The PDK used here is ASAP7 with modified .lib files: the timing, capacitance and power values were changed, while the .lef, .gds and wire RC files are unchanged. All results below are for the modified .lib, and differ from what the original PDK gives.

<file path="config.mk">
export PLATFORM = asap7
export DESIGN_NAME = regfile_mp
export DESIGN_NICKNAME = d
export VERILOG_FILES = /design/src/rtl/regfile_mp.sv
export SDC_FILE = /design/constraint.sdc
export NUM_CORES = 2
export LEC_CHECK = 0
export BC_NLDM_LIB_FILES = /design/modified/asap7sc7p5t_AO_RVT_FF_nldm_211120.lib /design/modified/asap7sc7p5t_INVBUF_RVT_FF_nldm_220122.lib /design/modified/asap7sc7p5t_OA_RVT_FF_nldm_211120.lib /design/modified/asap7sc7p5t_SIMPLE_RVT_FF_nldm_211120.lib /design/modified/asap7sc7p5t_SEQ_RVT_FF_nldm_220123.lib
export BUFFER_PORTS_ARGS = -buffer_cell BUFx2_ASAP7_75t_R
export CORE_MARGIN = 2
export CORE_UTILIZATION = 40
export CORNER = BC
export CTS_CLUSTER_DIAMETER = 25
export DETAILED_ROUTE_END_ITERATION = 12
export PLACE_DENSITY = 0.57
export SLEW_MARGIN = 20
export SYNTH_ARGS = -nofsm -noshare
export SYNTH_HDL_FRONTEND = slang
export SYNTH_SLANG_ARGS = --single-unit
</file>
<file path="constraint.sdc">
# times in ps, capacitances in fF
create_clock -name clk -period 1390 [get_ports clk]
set_input_delay 69.5 -clock clk [delete_from_list [all_inputs] [get_ports clk]]
set_output_delay 69.5 -clock clk [all_outputs]
set_load 0.5 [all_outputs]
</file>
<file path="src/rtl/regfile_mp.sv">
// Multi-port register file with a per-register busy scoreboard for multi-issue issue/writeback.
// Optional same-cycle write-to-read forwarding is enabled by defining REGFILE_BYPASS_EN.
module regfile_mp #(
  parameter int DATA_W = 32,
  parameter int ADDR_W = 5,
  parameter int NUM_RD = 2,
  parameter int NUM_WR = 2
) (
  input  logic                      clk,
  input  logic                      rst,
  input  logic [NUM_WR-1:0]         wen,
  input  logic [NUM_WR*ADDR_W-1:0]  waddr,
  input  logic [NUM_WR*DATA_W-1:0]  wdata,
  input  logic [NUM_RD*ADDR_W-1:0]  raddr,
  output logic [NUM_RD*DATA_W-1:0]  rdata,
  output logic [NUM_RD-1:0]         rbusy,
  input  logic                      rsv_en,
  input  logic [ADDR_W-1:0]         rsv_addr,
  output logic [ADDR_W:0]           busy_cnt
);

  localparam int DEPTH = 1 << ADDR_W;

  logic [DATA_W-1:0] regs_q [DEPTH];
  logic [DATA_W-1:0] regs_d [DEPTH];
  logic [DEPTH-1:0]  busy_q;
  logic [DEPTH-1:0]  busy_d;
  logic [ADDR_W:0]   busy_cnt_q;
  logic [ADDR_W:0]   busy_cnt_d;

  // Writes in ascending port order so the highest-index port wins a collision;
  // the reservation is applied last so a new producer outlives a same-cycle write.
  always_comb begin
    regs_d = regs_q;
    busy_d = busy_q;
    for (int k = 0; k < NUM_WR; k++) begin
      if (wen[k] && (waddr[k*ADDR_W +: ADDR_W] != '0)) begin
        regs_d[waddr[k*ADDR_W +: ADDR_W]] = wdata[k*DATA_W +: DATA_W];
        busy_d[waddr[k*ADDR_W +: ADDR_W]] = 1'b0;
      end
    end
    if (rsv_en && (rsv_addr != '0)) begin
      busy_d[rsv_addr] = 1'b1;
    end
    regs_d[0] = '0;
    busy_d[0] = 1'b0;
  end

  always_comb begin
    busy_cnt_d = '0;
    for (int i = 0; i < DEPTH; i++) begin
      busy_cnt_d = busy_cnt_d + (ADDR_W+1)'(busy_d[i]);
    end
  end

  always_ff @(posedge clk or posedge rst) begin
    if (rst) begin
      for (int i = 0; i < DEPTH; i++) begin
        regs_q[i] <= '0;
      end
      busy_q     <= '0;
      busy_cnt_q <= '0;
    end else begin
      for (int i = 0; i < DEPTH; i++) begin
        regs_q[i] <= regs_d[i];
      end
      busy_q     <= busy_d;
      busy_cnt_q <= busy_cnt_d;
    end
  end

  assign busy_cnt = busy_cnt_q;

  genvar gj;
  generate
    for (gj = 0; gj < NUM_RD; gj++) begin : g_rd
      logic [ADDR_W-1:0] ra;
      logic [DATA_W-1:0] rd_val;
      logic              rd_busy;

      assign ra = raddr[gj*ADDR_W +: ADDR_W];

`ifdef REGFILE_BYPASS_EN
      always_comb begin
        rd_val  = regs_q[ra];
        rd_busy = busy_q[ra];
        for (int k = 0; k < NUM_WR; k++) begin
          if (wen[k] && (waddr[k*ADDR_W +: ADDR_W] == ra) && (ra != '0)) begin
            rd_val  = wdata[k*DATA_W +: DATA_W];
            rd_busy = 1'b0;
          end
        end
      end
`else
      always_comb begin
        rd_val  = regs_q[ra];
        rd_busy = busy_q[ra];
      end
`endif

      // Outputs are held at zero for the whole reset, including any forwarded data.
      assign rdata[gj*DATA_W +: DATA_W] = rst ? '0 : rd_val;
      assign rbusy[gj]                  = rst ? 1'b0 : rd_busy;
    end
  endgenerate

endmodule

</file>
<file path="asap7_excerpts/config.mk">
# From asap7/config.mk (excerpt)
# The design's config.mk overrides what is set with ?=.
export DONT_USE_CELLS          = *x1p*_ASAP7* *xp*_ASAP7*
export DONT_USE_CELLS          += SDF* ICG*
export IO_PLACER_H             ?= M4
export IO_PLACER_V             ?= M5
export PLACE_DENSITY ?= 0.60
export MIN_ROUTING_LAYER       ?= M2
export MIN_CLK_ROUTING_LAYER   ?= M4
export MAX_ROUTING_LAYER       ?= M7
</file>
<file path="asap7_excerpts/tech.lef">
# From asap7/lef/asap7_tech_1x_201209.lef (excerpt)
LAYER M2
  TYPE ROUTING ;
  DIRECTION HORIZONTAL ;
  WIDTH 0.018 ;
  PITCH 0.045 0.036 ;
END M2
LAYER M3
  TYPE ROUTING ;
  DIRECTION VERTICAL ;
  PITCH 0.036 ;
  WIDTH 0.018 ;
END M3
LAYER M4
  TYPE ROUTING ;
  DIRECTION HORIZONTAL ;
  PITCH 0.048 ;
  WIDTH 0.024 ;
END M4
LAYER M5
  TYPE ROUTING ;
  DIRECTION VERTICAL ;
  PITCH 0.048 ;
  WIDTH 0.024 ;
END M5
LAYER M6
  TYPE ROUTING ;
  DIRECTION HORIZONTAL ;
  PITCH 0.064 ;
  WIDTH 0.032 ;
END M6
LAYER M7
  TYPE ROUTING ;
  DIRECTION VERTICAL ;
  PITCH 0.064 ;
  WIDTH 0.032 ;
  TYPE ROUTING ;
  DIRECTION VERTICAL ;
END M7
# From asap7/lef/asap7sc7p5t_28_R_1x_220121a.lef (excerpt)
SITE asap7sc7p5t
  CLASS CORE ;
  SIZE 0.054 BY 0.270 ;
END asap7sc7p5t
</file>
<file path="asap7_excerpts/setRC.tcl">
# From asap7/setRC.tcl (excerpt)
# kohm/um and fF/um, for estimates until the routed wires are extracted.
set_layer_rc -layer M2 -resistance 4.62311E-02 -capacitance 1.84542E-01
set_layer_rc -layer M3 -resistance 3.63251E-02 -capacitance 1.53955E-01
set_layer_rc -layer M4 -resistance 2.03083E-02 -capacitance 1.89434E-01
set_layer_rc -layer M5 -resistance 1.93005E-02 -capacitance 1.71593E-01
set_layer_rc -layer M6 -resistance 1.18619E-02 -capacitance 1.76146E-01
set_layer_rc -layer M7 -resistance 1.25311E-02 -capacitance 1.47030E-01
set_wire_rc -signal -resistance 3.23151E-02 -capacitance 1.73323E-01
set_wire_rc -clock -resistance 5.13971E-02 -capacitance 1.44549E-01
</file>
<file path="asap7_excerpts/modified/cells.lib">
/* modified .lib (not the original values) */
/* An excerpt, not the whole library; the values are the modified ones that the flow read. It holds,
   for a selection of cell families, the type with the most instances after synthesis. It also
   covers part of the worst setup path after layout. Some of that path's arcs have their delay
   table, with only the index points near the path's slews and loads. Of an arc's conditions, only
   those that set its delay on the path are kept. The other tables are samples, cut to their first
   index points. Units and nominal conditions, the same in each file, are given once. Everything
   else is left out. */
/* /design/modified/asap7sc7p5t_AO_RVT_FF_nldm_211120.lib (modified) */
library (asap7sc7p5t_AO_RVT_FF_nldm_211120) {
  delay_model : table_lookup;
  capacitive_load_unit (1,ff);
  leakage_power_unit : "1pW";
  time_unit : "1ps";
  voltage_unit : "1V";
  nom_voltage : 0.77;
  lu_table_template (delay_template_7x7_x1) {
    variable_1 : input_net_transition;
    variable_2 : total_output_net_capacitance;
  }
  power_lut_template (power_template_7x7_x1) {
    variable_1 : input_transition_time;
    variable_2 : total_output_net_capacitance;
  }
  cell (AO221x1_ASAP7_75t_R) {
    area : 0.1458;
    leakage_power () {
      value : 133.531;
    }
    pin (Y) {
      direction : output;
      function : "(A1 * A2) + (B1 * B2) + (C)";
      internal_power () {
        related_pin : "C";
        when : "(!A1 * !A2 * !B1 * !B2)";
        rise_power (power_template_7x7_x1) {
          index_1 ("5, 10, 20");
          index_2 ("0.72, 1.44");
          values ( \
            "0.0941435, 0.0979146", \
            "0.0913816, 0.0949764", \
            "0.0885058, 0.0901109" \
          );
        }
      }
    }
    pin (A1) {
      direction : input;
      capacitance : 0.450982;
      rise_capacitance : 0.444517;
      fall_capacitance : 0.450982;
    }
    pin (A2) {
      direction : input;
      capacitance : 0.421582;
      rise_capacitance : 0.419136;
      fall_capacitance : 0.421582;
    }
    pin (B1) {
      direction : input;
      capacitance : 0.490574;
      rise_capacitance : 0.490562;
      fall_capacitance : 0.490574;
    }
    pin (B2) {
      direction : input;
      capacitance : 0.462324;
      rise_capacitance : 0.462324;
      fall_capacitance : 0.457959;
    }
    pin (C) {
      direction : input;
      capacitance : 0.459594;
      rise_capacitance : 0.452952;
      fall_capacitance : 0.459594;
    }
  }
  cell (AO32x1_ASAP7_75t_R) {
    area : 0.11664;
    pin (Y) {
      direction : output;
      function : "(A1 * A2 * A3) + (B1 * B2)";
      timing () {
        related_pin : "A2";
        timing_sense : positive_unate;
        timing_type : combinational;
        when : "(A1 * A3 * B1 * !B2)";
        cell_rise (delay_template_7x7_x1) {
          index_1 ("80, 160, 320");
          index_2 ("2.88, 5.76");
          values ( \
            "18.0445, 22.3804", \
            "20.8148, 25.1918", \
            "24.0021, 28.5359" \
          );
        }
      }
    }
    pin (A1) {
      direction : input;
      capacitance : 0.478102;
      rise_capacitance : 0.473888;
      fall_capacitance : 0.478102;
    }
    pin (A2) {
      direction : input;
      capacitance : 0.403974;
      rise_capacitance : 0.403974;
      fall_capacitance : 0.401094;
    }
    pin (A3) {
      direction : input;
      capacitance : 0.445005;
      rise_capacitance : 0.445005;
      fall_capacitance : 0.441896;
    }
    pin (B1) {
      direction : input;
      capacitance : 0.417882;
      rise_capacitance : 0.417237;
      fall_capacitance : 0.417882;
    }
    pin (B2) {
      direction : input;
      capacitance : 0.381057;
      rise_capacitance : 0.381057;
      fall_capacitance : 0.376641;
    }
  }
}
/* /design/modified/asap7sc7p5t_INVBUF_RVT_FF_nldm_220122.lib (modified) */
library (asap7sc7p5t_INVBUF_RVT_FF_nldm_211120) {
  lu_table_template (delay_template_7x7_x1) {
    variable_1 : input_net_transition;
    variable_2 : total_output_net_capacitance;
  }
  cell (BUFx2_ASAP7_75t_R) {
    area : 0.0729;
    leakage_power () {
      value : 161.78;
    }
    pin (Y) {
      direction : output;
      function : "A";
      timing () {
        related_pin : "A";
        timing_sense : positive_unate;
        timing_type : combinational;
        cell_fall (delay_template_7x7_x1) {
          index_1 ("5, 10");
          index_2 ("2.88, 5.76, 11.52");
          values ( \
            "9.83146, 12.2352, 16.6087", \
            "10.8644, 13.2497, 17.6219" \
          );
        }
      }
    }
    pin (A) {
      direction : input;
      capacitance : 0.715532;
      rise_capacitance : 0.715532;
      fall_capacitance : 0.715115;
    }
  }
  cell (INVx1_ASAP7_75t_R) {
    area : 0.04374;
    leakage_power () {
      value : 51.8598;
    }
    pin (Y) {
      direction : output;
      function : "!A";
      timing () {
        related_pin : "A";
        timing_sense : negative_unate;
        timing_type : combinational;
        cell_fall (delay_template_7x7_x1) {
          index_1 ("20, 40, 80");
          index_2 ("1.44, 2.88, 5.76");
          values ( \
            "5.89292, 8.32816, 12.3245", \
            "7.54969, 10.8427, 15.8049", \
            "9.5845, 13.9322, 20.6636" \
          );
        }
      }
    }
    pin (A) {
      direction : input;
      capacitance : 0.772599;
      rise_capacitance : 0.772556;
      fall_capacitance : 0.772599;
    }
  }
}
/* /design/modified/asap7sc7p5t_OA_RVT_FF_nldm_211120.lib (modified) */
library (asap7sc7p5t_OA_RVT_FF_nldm_211120) {
  lu_table_template (delay_template_7x7_x1) {
    variable_1 : input_net_transition;
    variable_2 : total_output_net_capacitance;
  }
  power_lut_template (power_template_7x7_x1) {
    variable_1 : input_transition_time;
    variable_2 : total_output_net_capacitance;
  }
  cell (OA21x2_ASAP7_75t_R) {
    area : 0.10206;
    leakage_power () {
      value : 129.048;
    }
    pin (Y) {
      direction : output;
      function : "(A1 * B) + (A2 * B)";
      timing () {
        related_pin : "A1";
        timing_sense : positive_unate;
        timing_type : combinational;
        cell_rise (delay_template_7x7_x1) {
          index_1 ("5, 10");
          index_2 ("1.44, 2.88");
          values ( \
            "12.9397, 15.0333", \
            "14.1488, 16.2429" \
          );
        }
      }
      internal_power () {
        related_pin : "B";
        when : "(!A1 * A2)";
        rise_power (power_template_7x7_x1) {
          index_1 ("5, 10");
          index_2 ("1.44, 2.88, 5.76");
          values ( \
            "0.123816, 0.129546, 0.135931", \
            "0.120452, 0.125801, 0.132526" \
          );
        }
      }
    }
    pin (A1) {
      direction : input;
      capacitance : 0.593623;
      rise_capacitance : 0.585715;
      fall_capacitance : 0.593623;
    }
    pin (A2) {
      direction : input;
      capacitance : 0.62255;
      rise_capacitance : 0.62255;
      fall_capacitance : 0.622484;
    }
    pin (B) {
      direction : input;
      capacitance : 0.610868;
      rise_capacitance : 0.610868;
      fall_capacitance : 0.604082;
    }
  }
}
/* /design/modified/asap7sc7p5t_SIMPLE_RVT_FF_nldm_211120.lib (modified) */
library (asap7sc7p5t_SIMPLE_RVT_FF_nldm_250407) {
  lu_table_template (delay_template_7x7) {
    variable_1 : input_net_transition;
    variable_2 : total_output_net_capacitance;
  }
  cell (AND2x2_ASAP7_75t_R) {
    area : 0.08748;
    cell_leakage_power : 146.223;
    leakage_power () {
      value : 146.223;
    }
    pin (Y) {
      direction : output;
      function : "(A * B)";
      timing () {
        related_pin : "A";
        timing_sense : positive_unate;
        timing_type : combinational;
        cell_rise (delay_template_7x7) {
          index_1 ("5, 10");
          index_2 ("1.44, 2.88, 5.76");
          values ( \
            "11.1414, 13.0492, 16.3401", \
            "11.8851, 13.791, 17.0776" \
          );
        }
      }
    }
    pin (A) {
      direction : input;
      capacitance : 0.475043;
      rise_capacitance : 0.475043;
      fall_capacitance : 0.465558;
    }
    pin (B) {
      direction : input;
      capacitance : 0.484689;
      rise_capacitance : 0.483957;
      fall_capacitance : 0.484689;
    }
  }
  cell (FAx1_ASAP7_75t_R) {
    area : 0.20412;
    cell_leakage_power : 127.978;
    leakage_power () {
      value : 127.978;
    }
    pin (CON) {
      direction : output;
      function : "(!A * !B) + (!A * !CI) + (!B * !CI)";
      timing () {
        related_pin : "A";
        timing_sense : negative_unate;
        timing_type : combinational;
        when : "(B * !CI)";
        cell_rise (delay_template_7x7) {
          index_1 ("5, 10, 20, 40, 80");
          index_2 ("0.72, 1.44, 2.88, 5.76, 11.52");
          values ( \
            "10.8155, 13.726, 19.4831, 30.9273, 53.7913", \
            "11.8583, 14.7786, 20.5528, 32.0165, 54.8838", \
            "13.7659, 16.6861, 22.4748, 33.9664, 56.8388", \
            "16.6619, 20.0148, 26.1581, 37.6888, 60.6079", \
            "20.844, 24.8548, 32.073, 44.8092, 67.9948" \
          );
        }
      }
    }
    pin (SN) {
      direction : output;
      function : "(A * B * !CI) + (A * !B * CI) + (!A * B * CI) + (!A * !B * !CI)";
    }
    pin (A) {
      direction : input;
      capacitance : 2.4315;
      rise_capacitance : 2.4315;
      fall_capacitance : 2.42927;
    }
    pin (B) {
      direction : input;
      capacitance : 2.66796;
      rise_capacitance : 2.66406;
      fall_capacitance : 2.66796;
    }
    pin (CI) {
      direction : input;
      capacitance : 1.96504;
      rise_capacitance : 1.96236;
      fall_capacitance : 1.96504;
    }
  }
  cell (NAND2x1_ASAP7_75t_R) {
    area : 0.08748;
    cell_leakage_power : 71.5623;
    leakage_power () {
      value : 71.5623;
    }
    pin (Y) {
      direction : output;
      function : "(!A) + (!B)";
      timing () {
        related_pin : "B";
        timing_sense : negative_unate;
        timing_type : combinational;
        cell_rise (delay_template_7x7) {
          index_1 ("160, 320");
          index_2 ("11.52, 23.04, 46.08");
          values ( \
            "47.7212, 69.2874, 104.677", \
            "65.4153, 93.7843, 136.977" \
          );
        }
      }
    }
    pin (A) {
      direction : input;
      capacitance : 1.03582;
      rise_capacitance : 1.03582;
      fall_capacitance : 1.0035;
    }
    pin (B) {
      direction : input;
      capacitance : 1.03733;
      rise_capacitance : 1.03578;
      fall_capacitance : 1.03733;
    }
  }
  cell (NOR2x1_ASAP7_75t_R) {
    area : 0.08748;
    cell_leakage_power : 73.3966;
    leakage_power () {
      value : 73.3966;
    }
    pin (Y) {
      direction : output;
      function : "(!A * !B)";
    }
    pin (A) {
      direction : input;
      capacitance : 1.02407;
      rise_capacitance : 0.989585;
      fall_capacitance : 1.02407;
    }
    pin (B) {
      direction : input;
      capacitance : 1.03794;
      rise_capacitance : 1.03794;
      fall_capacitance : 1.0361;
    }
  }
  cell (NOR2x2_ASAP7_75t_R) {
    area : 0.1458;
    pin (Y) {
      direction : output;
      function : "(!A * !B)";
      timing () {
        related_pin : "B";
        timing_sense : negative_unate;
        timing_type : combinational;
        cell_fall (delay_template_7x7) {
          index_1 ("10, 20");
          index_2 ("46.08, 92.16");
          values ( \
            "31.7165, 60.0898", \
            "33.4219, 61.8415" \
          );
        }
      }
    }
    pin (A) {
      direction : input;
      capacitance : 1.98181;
      rise_capacitance : 1.91645;
      fall_capacitance : 1.98181;
    }
    pin (B) {
      direction : input;
      capacitance : 2.09299;
      rise_capacitance : 2.09299;
      fall_capacitance : 2.08902;
    }
  }
  cell (OR2x2_ASAP7_75t_R) {
    area : 0.08748;
    cell_leakage_power : 186.898;
    leakage_power () {
      value : 186.898;
    }
    pin (Y) {
      direction : output;
      function : "(A) + (B)";
      timing () {
        related_pin : "A";
        timing_sense : positive_unate;
        timing_type : combinational;
        cell_rise (delay_template_7x7) {
          index_1 ("5, 10, 20");
          index_2 ("1.44, 2.88");
          values ( \
            "10.2843, 11.9801", \
            "11.408, 13.0994", \
            "13.5258, 15.2172" \
          );
        }
      }
    }
    pin (A) {
      direction : input;
      capacitance : 0.476519;
      rise_capacitance : 0.466054;
      fall_capacitance : 0.476519;
    }
    pin (B) {
      direction : input;
      capacitance : 0.474795;
      rise_capacitance : 0.474795;
      fall_capacitance : 0.474321;
    }
  }
  cell (TIEHIx1_ASAP7_75t_R) {
    area : 0.04374;
    cell_leakage_power : 0.830252;
    leakage_power () {
      value : 0.830252;
    }
    pin (H) {
      direction : output;
      function : "1";
    }
  }
  cell (XNOR2x2_ASAP7_75t_R) {
    area : 0.16038;
    cell_leakage_power : 148.19;
    leakage_power () {
      value : 148.19;
    }
    pin (Y) {
      direction : output;
      function : "(A * B) + (!A * !B)";
      timing () {
        related_pin : "A";
        timing_sense : negative_unate;
        timing_type : combinational;
        when : "!B";
        cell_fall (delay_template_7x7) {
          index_1 ("10, 20, 40, 80");
          index_2 ("1.44, 2.88, 5.76");
          values ( \
            "16.7996, 18.4744, 21.2346", \
            "18.3517, 20.0192, 22.7797", \
            "20.4585, 22.1263, 24.8816", \
            "23.3514, 25.0157, 27.7793" \
          );
        }
      }
    }
    pin (A) {
      direction : input;
      capacitance : 1.07142;
      rise_capacitance : 1.06507;
      fall_capacitance : 1.07142;
    }
    pin (B) {
      direction : input;
      capacitance : 1.0042;
      rise_capacitance : 1.0042;
      fall_capacitance : 0.909035;
    }
  }
}
/* /design/modified/asap7sc7p5t_SEQ_RVT_FF_nldm_220123.lib (modified) */
library (asap7sc7p5t_SEQ_RVT_FF_nldm_220123) {
  lu_table_template (delay_template_7x7) {
    variable_1 : input_net_transition;
    variable_2 : total_output_net_capacitance;
  }
  power_lut_template (passive_power_template_7x1) {
    variable_1 : input_transition_time;
  }
  cell (DFFASRHQNx1_ASAP7_75t_R) {
    area : 0.37908;
    leakage_power () {
      value : 213.552;
    }
    pin (QN) {
      direction : output;
      function : "IQN";
      timing () {
        related_pin : "CLK";
        timing_sense : non_unate;
        timing_type : rising_edge;
        cell_rise (delay_template_7x7) {
          index_1 ("5, 10");
          index_2 ("0.72, 1.44");
          values ( \
            "21.7969, 23.8807", \
            "22.6908, 24.7806" \
          );
        }
      }
    }
    pin (CLK) {
      direction : input;
      capacitance : 0.518247;
      rise_capacitance : 0.518247;
      fall_capacitance : 0.518047;
      internal_power () {
        when : "(!D * !RESETN * !SETN * !QN)";
        rise_power (passive_power_template_7x1) {
          index_1 ("5, 10");
          values ( \
            "0.277635, 0.273618" \
          );
        }
      }
    }
    pin (D) {
      direction : input;
      capacitance : 0.642132;
      rise_capacitance : 0.642132;
      fall_capacitance : 0.639126;
    }
    pin (RESETN) {
      direction : input;
      capacitance : 0.826996;
      rise_capacitance : 0.826996;
      fall_capacitance : 0.824312;
    }
    pin (SETN) {
      direction : input;
      capacitance : 1.19939;
      rise_capacitance : 1.19697;
      fall_capacitance : 1.19939;
    }
    ff (IQN,IQNN) {
      clear : "!SETN";
      clocked_on : "CLK";
      next_state : "!D";
      preset : "!RESETN";
    }
  }
}
</file>
(results with the modified .lib)
# The excerpt's cells in the synthesized netlist
[synth_cells_by_type]
columns = ["cell_type", "n", "area_um2"]
rows = [
  ["DFFASRHQNx1", 1028, 389.694],
  ["BUFx2", 972, 70.859],
  ["NAND2x1", 951, 83.193],
  ["NOR2x1", 930, 81.356],
  ["OA21x2", 906, 92.466],
  ["AO221x1", 884, 128.887],
  ["INVx1", 723, 31.624],
  ["AND2x2", 250, 21.870],
  ["OR2x2", 59, 5.161],
  ["AO32x1", 25, 2.916],
  ["FAx1", 24, 4.899],
  ["XNOR2x2", 3, 0.481],
  ["TIEHIx1", 1, 0.044],
  ["types not in the excerpt (25)", 2137, 234.126],
  ["all cells", 8893, 1147.577],
]

# Slew, load and delay along the final worst setup path
# Extracted parasitics: loads include the wires, and delays are computed at the effective capacitance, not at the whole load.
[layout_launch]
path_type = "input port to flip-flop"
input_arrival_ps = 69.5
[layout_path_arcs]
columns = ["cell_type", "arc", "edges", "input_wire_delay_ps", "input_transition_ps", "fanout", "load_fF", "cell_delay_ps", "out_arrival_ps"]
rows = [
  ["BUFx2", "A->Y", "fall->fall", 0.1, 0.2, 4, 3.93, 9.3, 78.8],
  ["INVx1", "A->Y", "fall->rise", 1.0, 9.4, 3, 3.29, 7.7, 87.5],
  ["NOR2x2", "B->Y", "rise->fall", 0.2, 12.9, 86, 84.79, 31.3, 119.0],
  ["NAND2x1", "B->Y", "fall->rise", 49.9, 196.4, 33, 42.98, 100.6, 269.5],
  ["AO32x1", "A2->Y", "rise->rise", 2.8, 177.3, 2, 3.55, 22.1, 294.4],
  ["FAx1", "B->CON", "rise->fall", 0.2, 14.9, 2, 3.79, 21.1, 315.8],
  ["FAx1", "CON->SN", "fall->rise", 0.0, 37.1, 1, 1.07, 14.0, 329.7],
  ["INVx1", "A->Y", "rise->fall", 0.1, 26.3, 1, 2.97, 9.1, 339.0],
  ["FAx1", "B->CON", "fall->rise", 0.3, 12.1, 2, 3.03, 22.4, 361.6],
  ["FAx1", "A->SN", "rise->fall", 0.1, 37.7, 1, 2.84, 46.5, 408.2],
  ["FAx1", "A->CON", "fall->rise", 0.4, 46.1, 1, 2.83, 26.8, 435.4],
  ["FAx1", "CON->SN", "rise->fall", 0.0, 38.8, 1, 0.99, 11.6, 447.0],
  ["INVx1", "A->Y", "fall->rise", 0.1, 22.0, 1, 2.74, 9.2, 456.3],
  ["FAx1", "A->SN", "rise->rise", 0.3, 12.6, 1, 1.06, 24.0, 480.6],
  ["INVx1", "A->Y", "rise->fall", 0.1, 23.4, 1, 2.51, 8.0, 488.8],
  ["FAx1", "A->CON", "fall->rise", 0.1, 10.4, 2, 4.14, 25.6, 514.5],
  ["FAx1", "CON->SN", "rise->fall", 0.0, 47.6, 1, 0.86, 11.8, 526.2],
  ["INVx1", "A->Y", "fall->rise", 0.0, 16.5, 1, 2.77, 8.3, 534.6],
  ["FAx1", "B->CON", "rise->fall", 0.2, 11.9, 2, 3.09, 18.3, 553.1],
  ["FAx1", "CI->CON", "fall->rise", 0.3, 29.2, 1, 1.16, 17.6, 571.0],
  ["XNOR2x2", "A->Y", "rise->fall", 0.1, 29.4, 1, 1.02, 18.8, 589.9],
  ["XNOR2x2", "B->Y", "fall->rise", 0.1, 5.0, 1, 0.95, 12.7, 602.7],
]
[layout_path_end]
arrival_ps = 602.8
required_time_ps = 1436.6
path_slack_ps = 833.8

(results with the modified .lib)
==> run metrics <==
sequential share of the synthesized area=between 30% and 40%; Die Ht=roughly 58 um; PD cells=3560 mW/mm^2; Slew HR=-4.29%; Slew @ Worst Pin=around 330 ps; CP peak stage delay=approximately 100 ps; storage element area=390 sq um; grt M2 use=33.8%; final hold violation count=0; area growth from synthesis to layout=3.24%; area of the multi-input gates=around 640 sq um; Detail Route Antenna Nets=0; die width=roughly 58 um; Yosys reg bits=approximately 1000; detailed-route wire length=around 46000 um; most crowded layer after global routing=M2; drt drc=0; vias in the first global route=between 80000 and 90000; Resized cells post-CTS=0; Distinct cells, synth=38; kind of critical path=in2reg; hold_buf cts=0; worst path required time=around 1400 ps; r2r endpoint=busy_cnt[3]; critical path arrival=603 ps; register share of total power=about 36%; global-route wire length before repair=approximately 61000 um; Tcrit/Tclk final=between 40% and 50%; Setup TNS=0 ps; Synth Instances=between 8000 and 9000; worst setup path startpoint=waddr[6]; fin nets=between 9000 and 10000; IO buf count=between 150 and 200; M3 routed WL=21700 um; routed vias/inst=slightly above 10; clock power share=23.1%; via count=around 100k; DP HPWL=~26000 um; min cycle time layout=approximately 560 ps; M4 usage=roughly 7.9%; failing checks=capacitance limit, slew limit; Initial Utilization=between 40% and 50%; M2 Wirelength=14000 um; CTS tree=built; Final setup viols=0; cell count of the worst reg-to-reg path=16; Row Count=slightly below 200; CTS Sinks=roughly 1000; FFs w/ async S/R, synth=100%; # IOs=between 150 and 200; Switching Share=around two fifths; crit path capture=busy_cnt[3]; maximum capacitance violations=1; Comb power frac=between 40% and 50%; share of layout cells above drive strength 1=between 20% and 30%; VDD IR max=a little over 5 mV; Worst R2R Start=busy_q[2]; all-layer global routing usage=between 10% and 20%; RSZ-0062 raised after global routing=false; # fillers=between 10000 and 15000; most repeated library cell on the critical path=FAx1; CP max FO=86; dpl ws=809 ps; leak pwr=about 760 nW; synth warn=1; routed len/inst=4.68 um; Pins Over Slew Limit=25; core area=between 0.002 and 0.003 sq mm; Pwr Total=~4.2 mW; grt total ovfl=0; GR Util M3=a little under a third; Die Area=~0.0033 sq mm; P_sw=roughly 1.7 mW; maximum clock path buffer count=3; critical path's slowest cell=NAND2x1; crit-path cells=BUFx2, INVx1, NOR2x2, NAND2x1, AO32x1, FAx1, INVx1, FAx1, FAx1, FAx1, INVx1, FAx1, INVx1, FAx1, INVx1, FAx1, FAx1, XNOR2x2, XNOR2x2; Initial DRC Count=4207; cts bufs inserted=52; Cell Int Power=2.50 mW; Skew-Pair Late Insertion Delay=between 60 and 70 ps; CTS HTree Levels=2; Critical Path Source Type=input pin; CTS root buf=BUFx16f; largest net degree at the start of global routing=around 150; Max Clk Rate=approximately 1800 MHz; clk_skew=8.51 ps; crit end category=flip-flop; Reg2Reg Setup Slack=1025 ps; RD Place Congestion=between 0.6 and 0.7; post-CTS setup buffers=0; Worst-path clk slew=~15 ps; final setup margin=roughly 830 ps; Main synth FF type=DFFASRHQNx1; drt pass-1 iters=7; Post-Syn Area=approximately 0.0011 sq mm; ant diodes=0; HP Class=reg2reg; status=finished with violations; WL M4=between 8000 and 9000 um; Syn Area/Cell=0.129 sq um
==> layout make-up <==
cell class | instances | area share [%]
Inverter | 723 | 2.67
Tie cell | 1029 | 3.80
Tap cell | 593 | 1.46
Clock buffer | 71 | 2.16
Clock inverter | 23 | 0.154
Multi-Input combinational cell | 6050 | 54.3
Timing Repair Buffer | 292 | 2.53
Sequential cell | 1028 | 32.9
==> per-layer routing <==
layer / share of wire [%] / vias to the layer above
M1: - / 31200
M2: 30 / 57100
M3: 47 / 11000
M4: 18 / 1079
M5: 4.0 / 51
M6: 0.11 / 9
M7: 0.026 / -
==> cell usage after synthesis, types with 7 or more instances <==
master | instances | area [sq um]
INVx1 | 723 | 31.6
NAND2x1 | 951 | 83.2
AO221x1 | 884 | 129
OA211x2 | 813 | 94.8
AOI21x1 | 219 | 25.5
BUFx6f | 8 | 1.17
AO21x1 | 617 | 54.0
OA21x2 | 906 | 92.5
OAI22x1 | 67 | 9.77
AND4x1 | 15 | 1.53
FAx1 | 24 | 4.90
BUFx4f | 10 | 1.17
OA222x2 | 26 | 4.55
AO222x2 | 7 | 1.22
DFFASRHQNx1 | 1028 | 390
BUFx2 | 972 | 70.9
NOR2x1 | 930 | 81.4
BUFx3 | 97 | 8.49
AO32x1 | 25 | 2.92
AND2x2 | 250 | 21.9
AOI221x1 | 66 | 13.5
AND5x1 | 10 | 1.17
AND3x1 | 156 | 13.6
OR2x2 | 59 | 5.16
==> critical path, delay by kind of cell <==
family,cells,cell delay [ps]
adders and majority gates,8,240
and+or+nand+nor,2,132
buffers and inverters,6,52
xor gates and xnor gates,2,31
AOI/OAI and AO/OA,1,22
==> kinds of logic (layout without fill, tap and decap cells) <==
family / Yosys count / in the layout / share of synthesized area (%)
flip-flops: 1028 / 1028 / 34.0
XOR/XNOR: 6 / 6 / 0.0839
other: 2 / 1029 / 0.00762
AO/OA/AOI/OAI: 3635 / 3635 / 37.3
adder cells (fa/ha/maj): 26 / 26 / 0.450
AND/OR/NAND/NOR: 2383 / 2383 / 18.2
buffers and inverters: 1813 / 1109 / 9.94
==> cells in the final DEF (no fill, tap or decap), types with 3 or more instances in the layout <==
master	synthesis	layout
BUFx24	0	61
INVx4	0	5
OAI22x1	67	67
AND2x2	250	250
AO222x2	7	7
OA222x2	26	26
BUFx8	0	11
INVx3	0	7
OA211x2	813	813
AO221x1	884	884
INVx1	723	722
AO21x1	617	617
DFFASRHQNx1	1028	1028
AND4x1	15	14
OR5x1	4	4
OR2x2	59	59
BUFx3	97	86
BUFx16f	0	8
INVx2	0	11
AOI21x1	219	219
FAx1	24	24
BUFx6f	8	29
OR3x1	3	3
AOI221x1	66	66
AND5x1	10	10
BUFx2	972	166
AO32x1	25	25
XNOR2x2	3	3
XOR2x2	3	3
AO22x1	3	3
TIEHIx1	1	1028
AND3x1	156	155
NAND2x1	951	951
OA21x2	906	906
NOR2x1	930	929
==> through the flow <==
stage	instances	area, sq um	utilization [%]	hold WS [ps]
2_1_floorplan	9920	1190	-	25.3
6_report	9809	1180	41.7	26.9
3_5_place_dp	9702	1150	40.5	26.5
5_1_grt	9809	1180	41.7	27.7
4_1_cts	9796	1180	41.5	19.7
3_3_place_gp	9700	1150	40.5	27.2
==> flip-flops by register name, indices dropped and copies added, names as in the netlist <==
signal / count
busy_cnt: 5
regs_q: 992
busy_q: 31
==> power groups by stage <==
stage / combinational, mW / sequential [mW] / clock [mW]
after floorplan: 1.47 / 1.55 / 0
after global placement: 1.66 / 1.54 / 0
after detailed placement: 1.66 / 1.54 / 0
after CTS: 1.67 / 1.53 / 0.970
after global routing: 1.77 / 1.55 / 1.00
final: 1.71 / 1.53 / 0.975
==> worst min-delay path by stage <==
stage | end | start | depth (start not counted) | slack, ps
6_report | busy_q[4] | busy_q[4] | 1 | 27
2_1_floorplan | busy_q[4] | busy_q[4] | 1 | 25
5_1_grt | busy_q[4] | busy_q[4] | 1 | 28
3_3_place_gp | busy_q[4] | busy_q[4] | 1 | 27
3_5_place_dp | busy_q[4] | busy_q[4] | 1 | 26
4_1_cts | busy_q[14] | rsv_addr[3] | 3 | 20
Power figures use the tool's default switching activity.
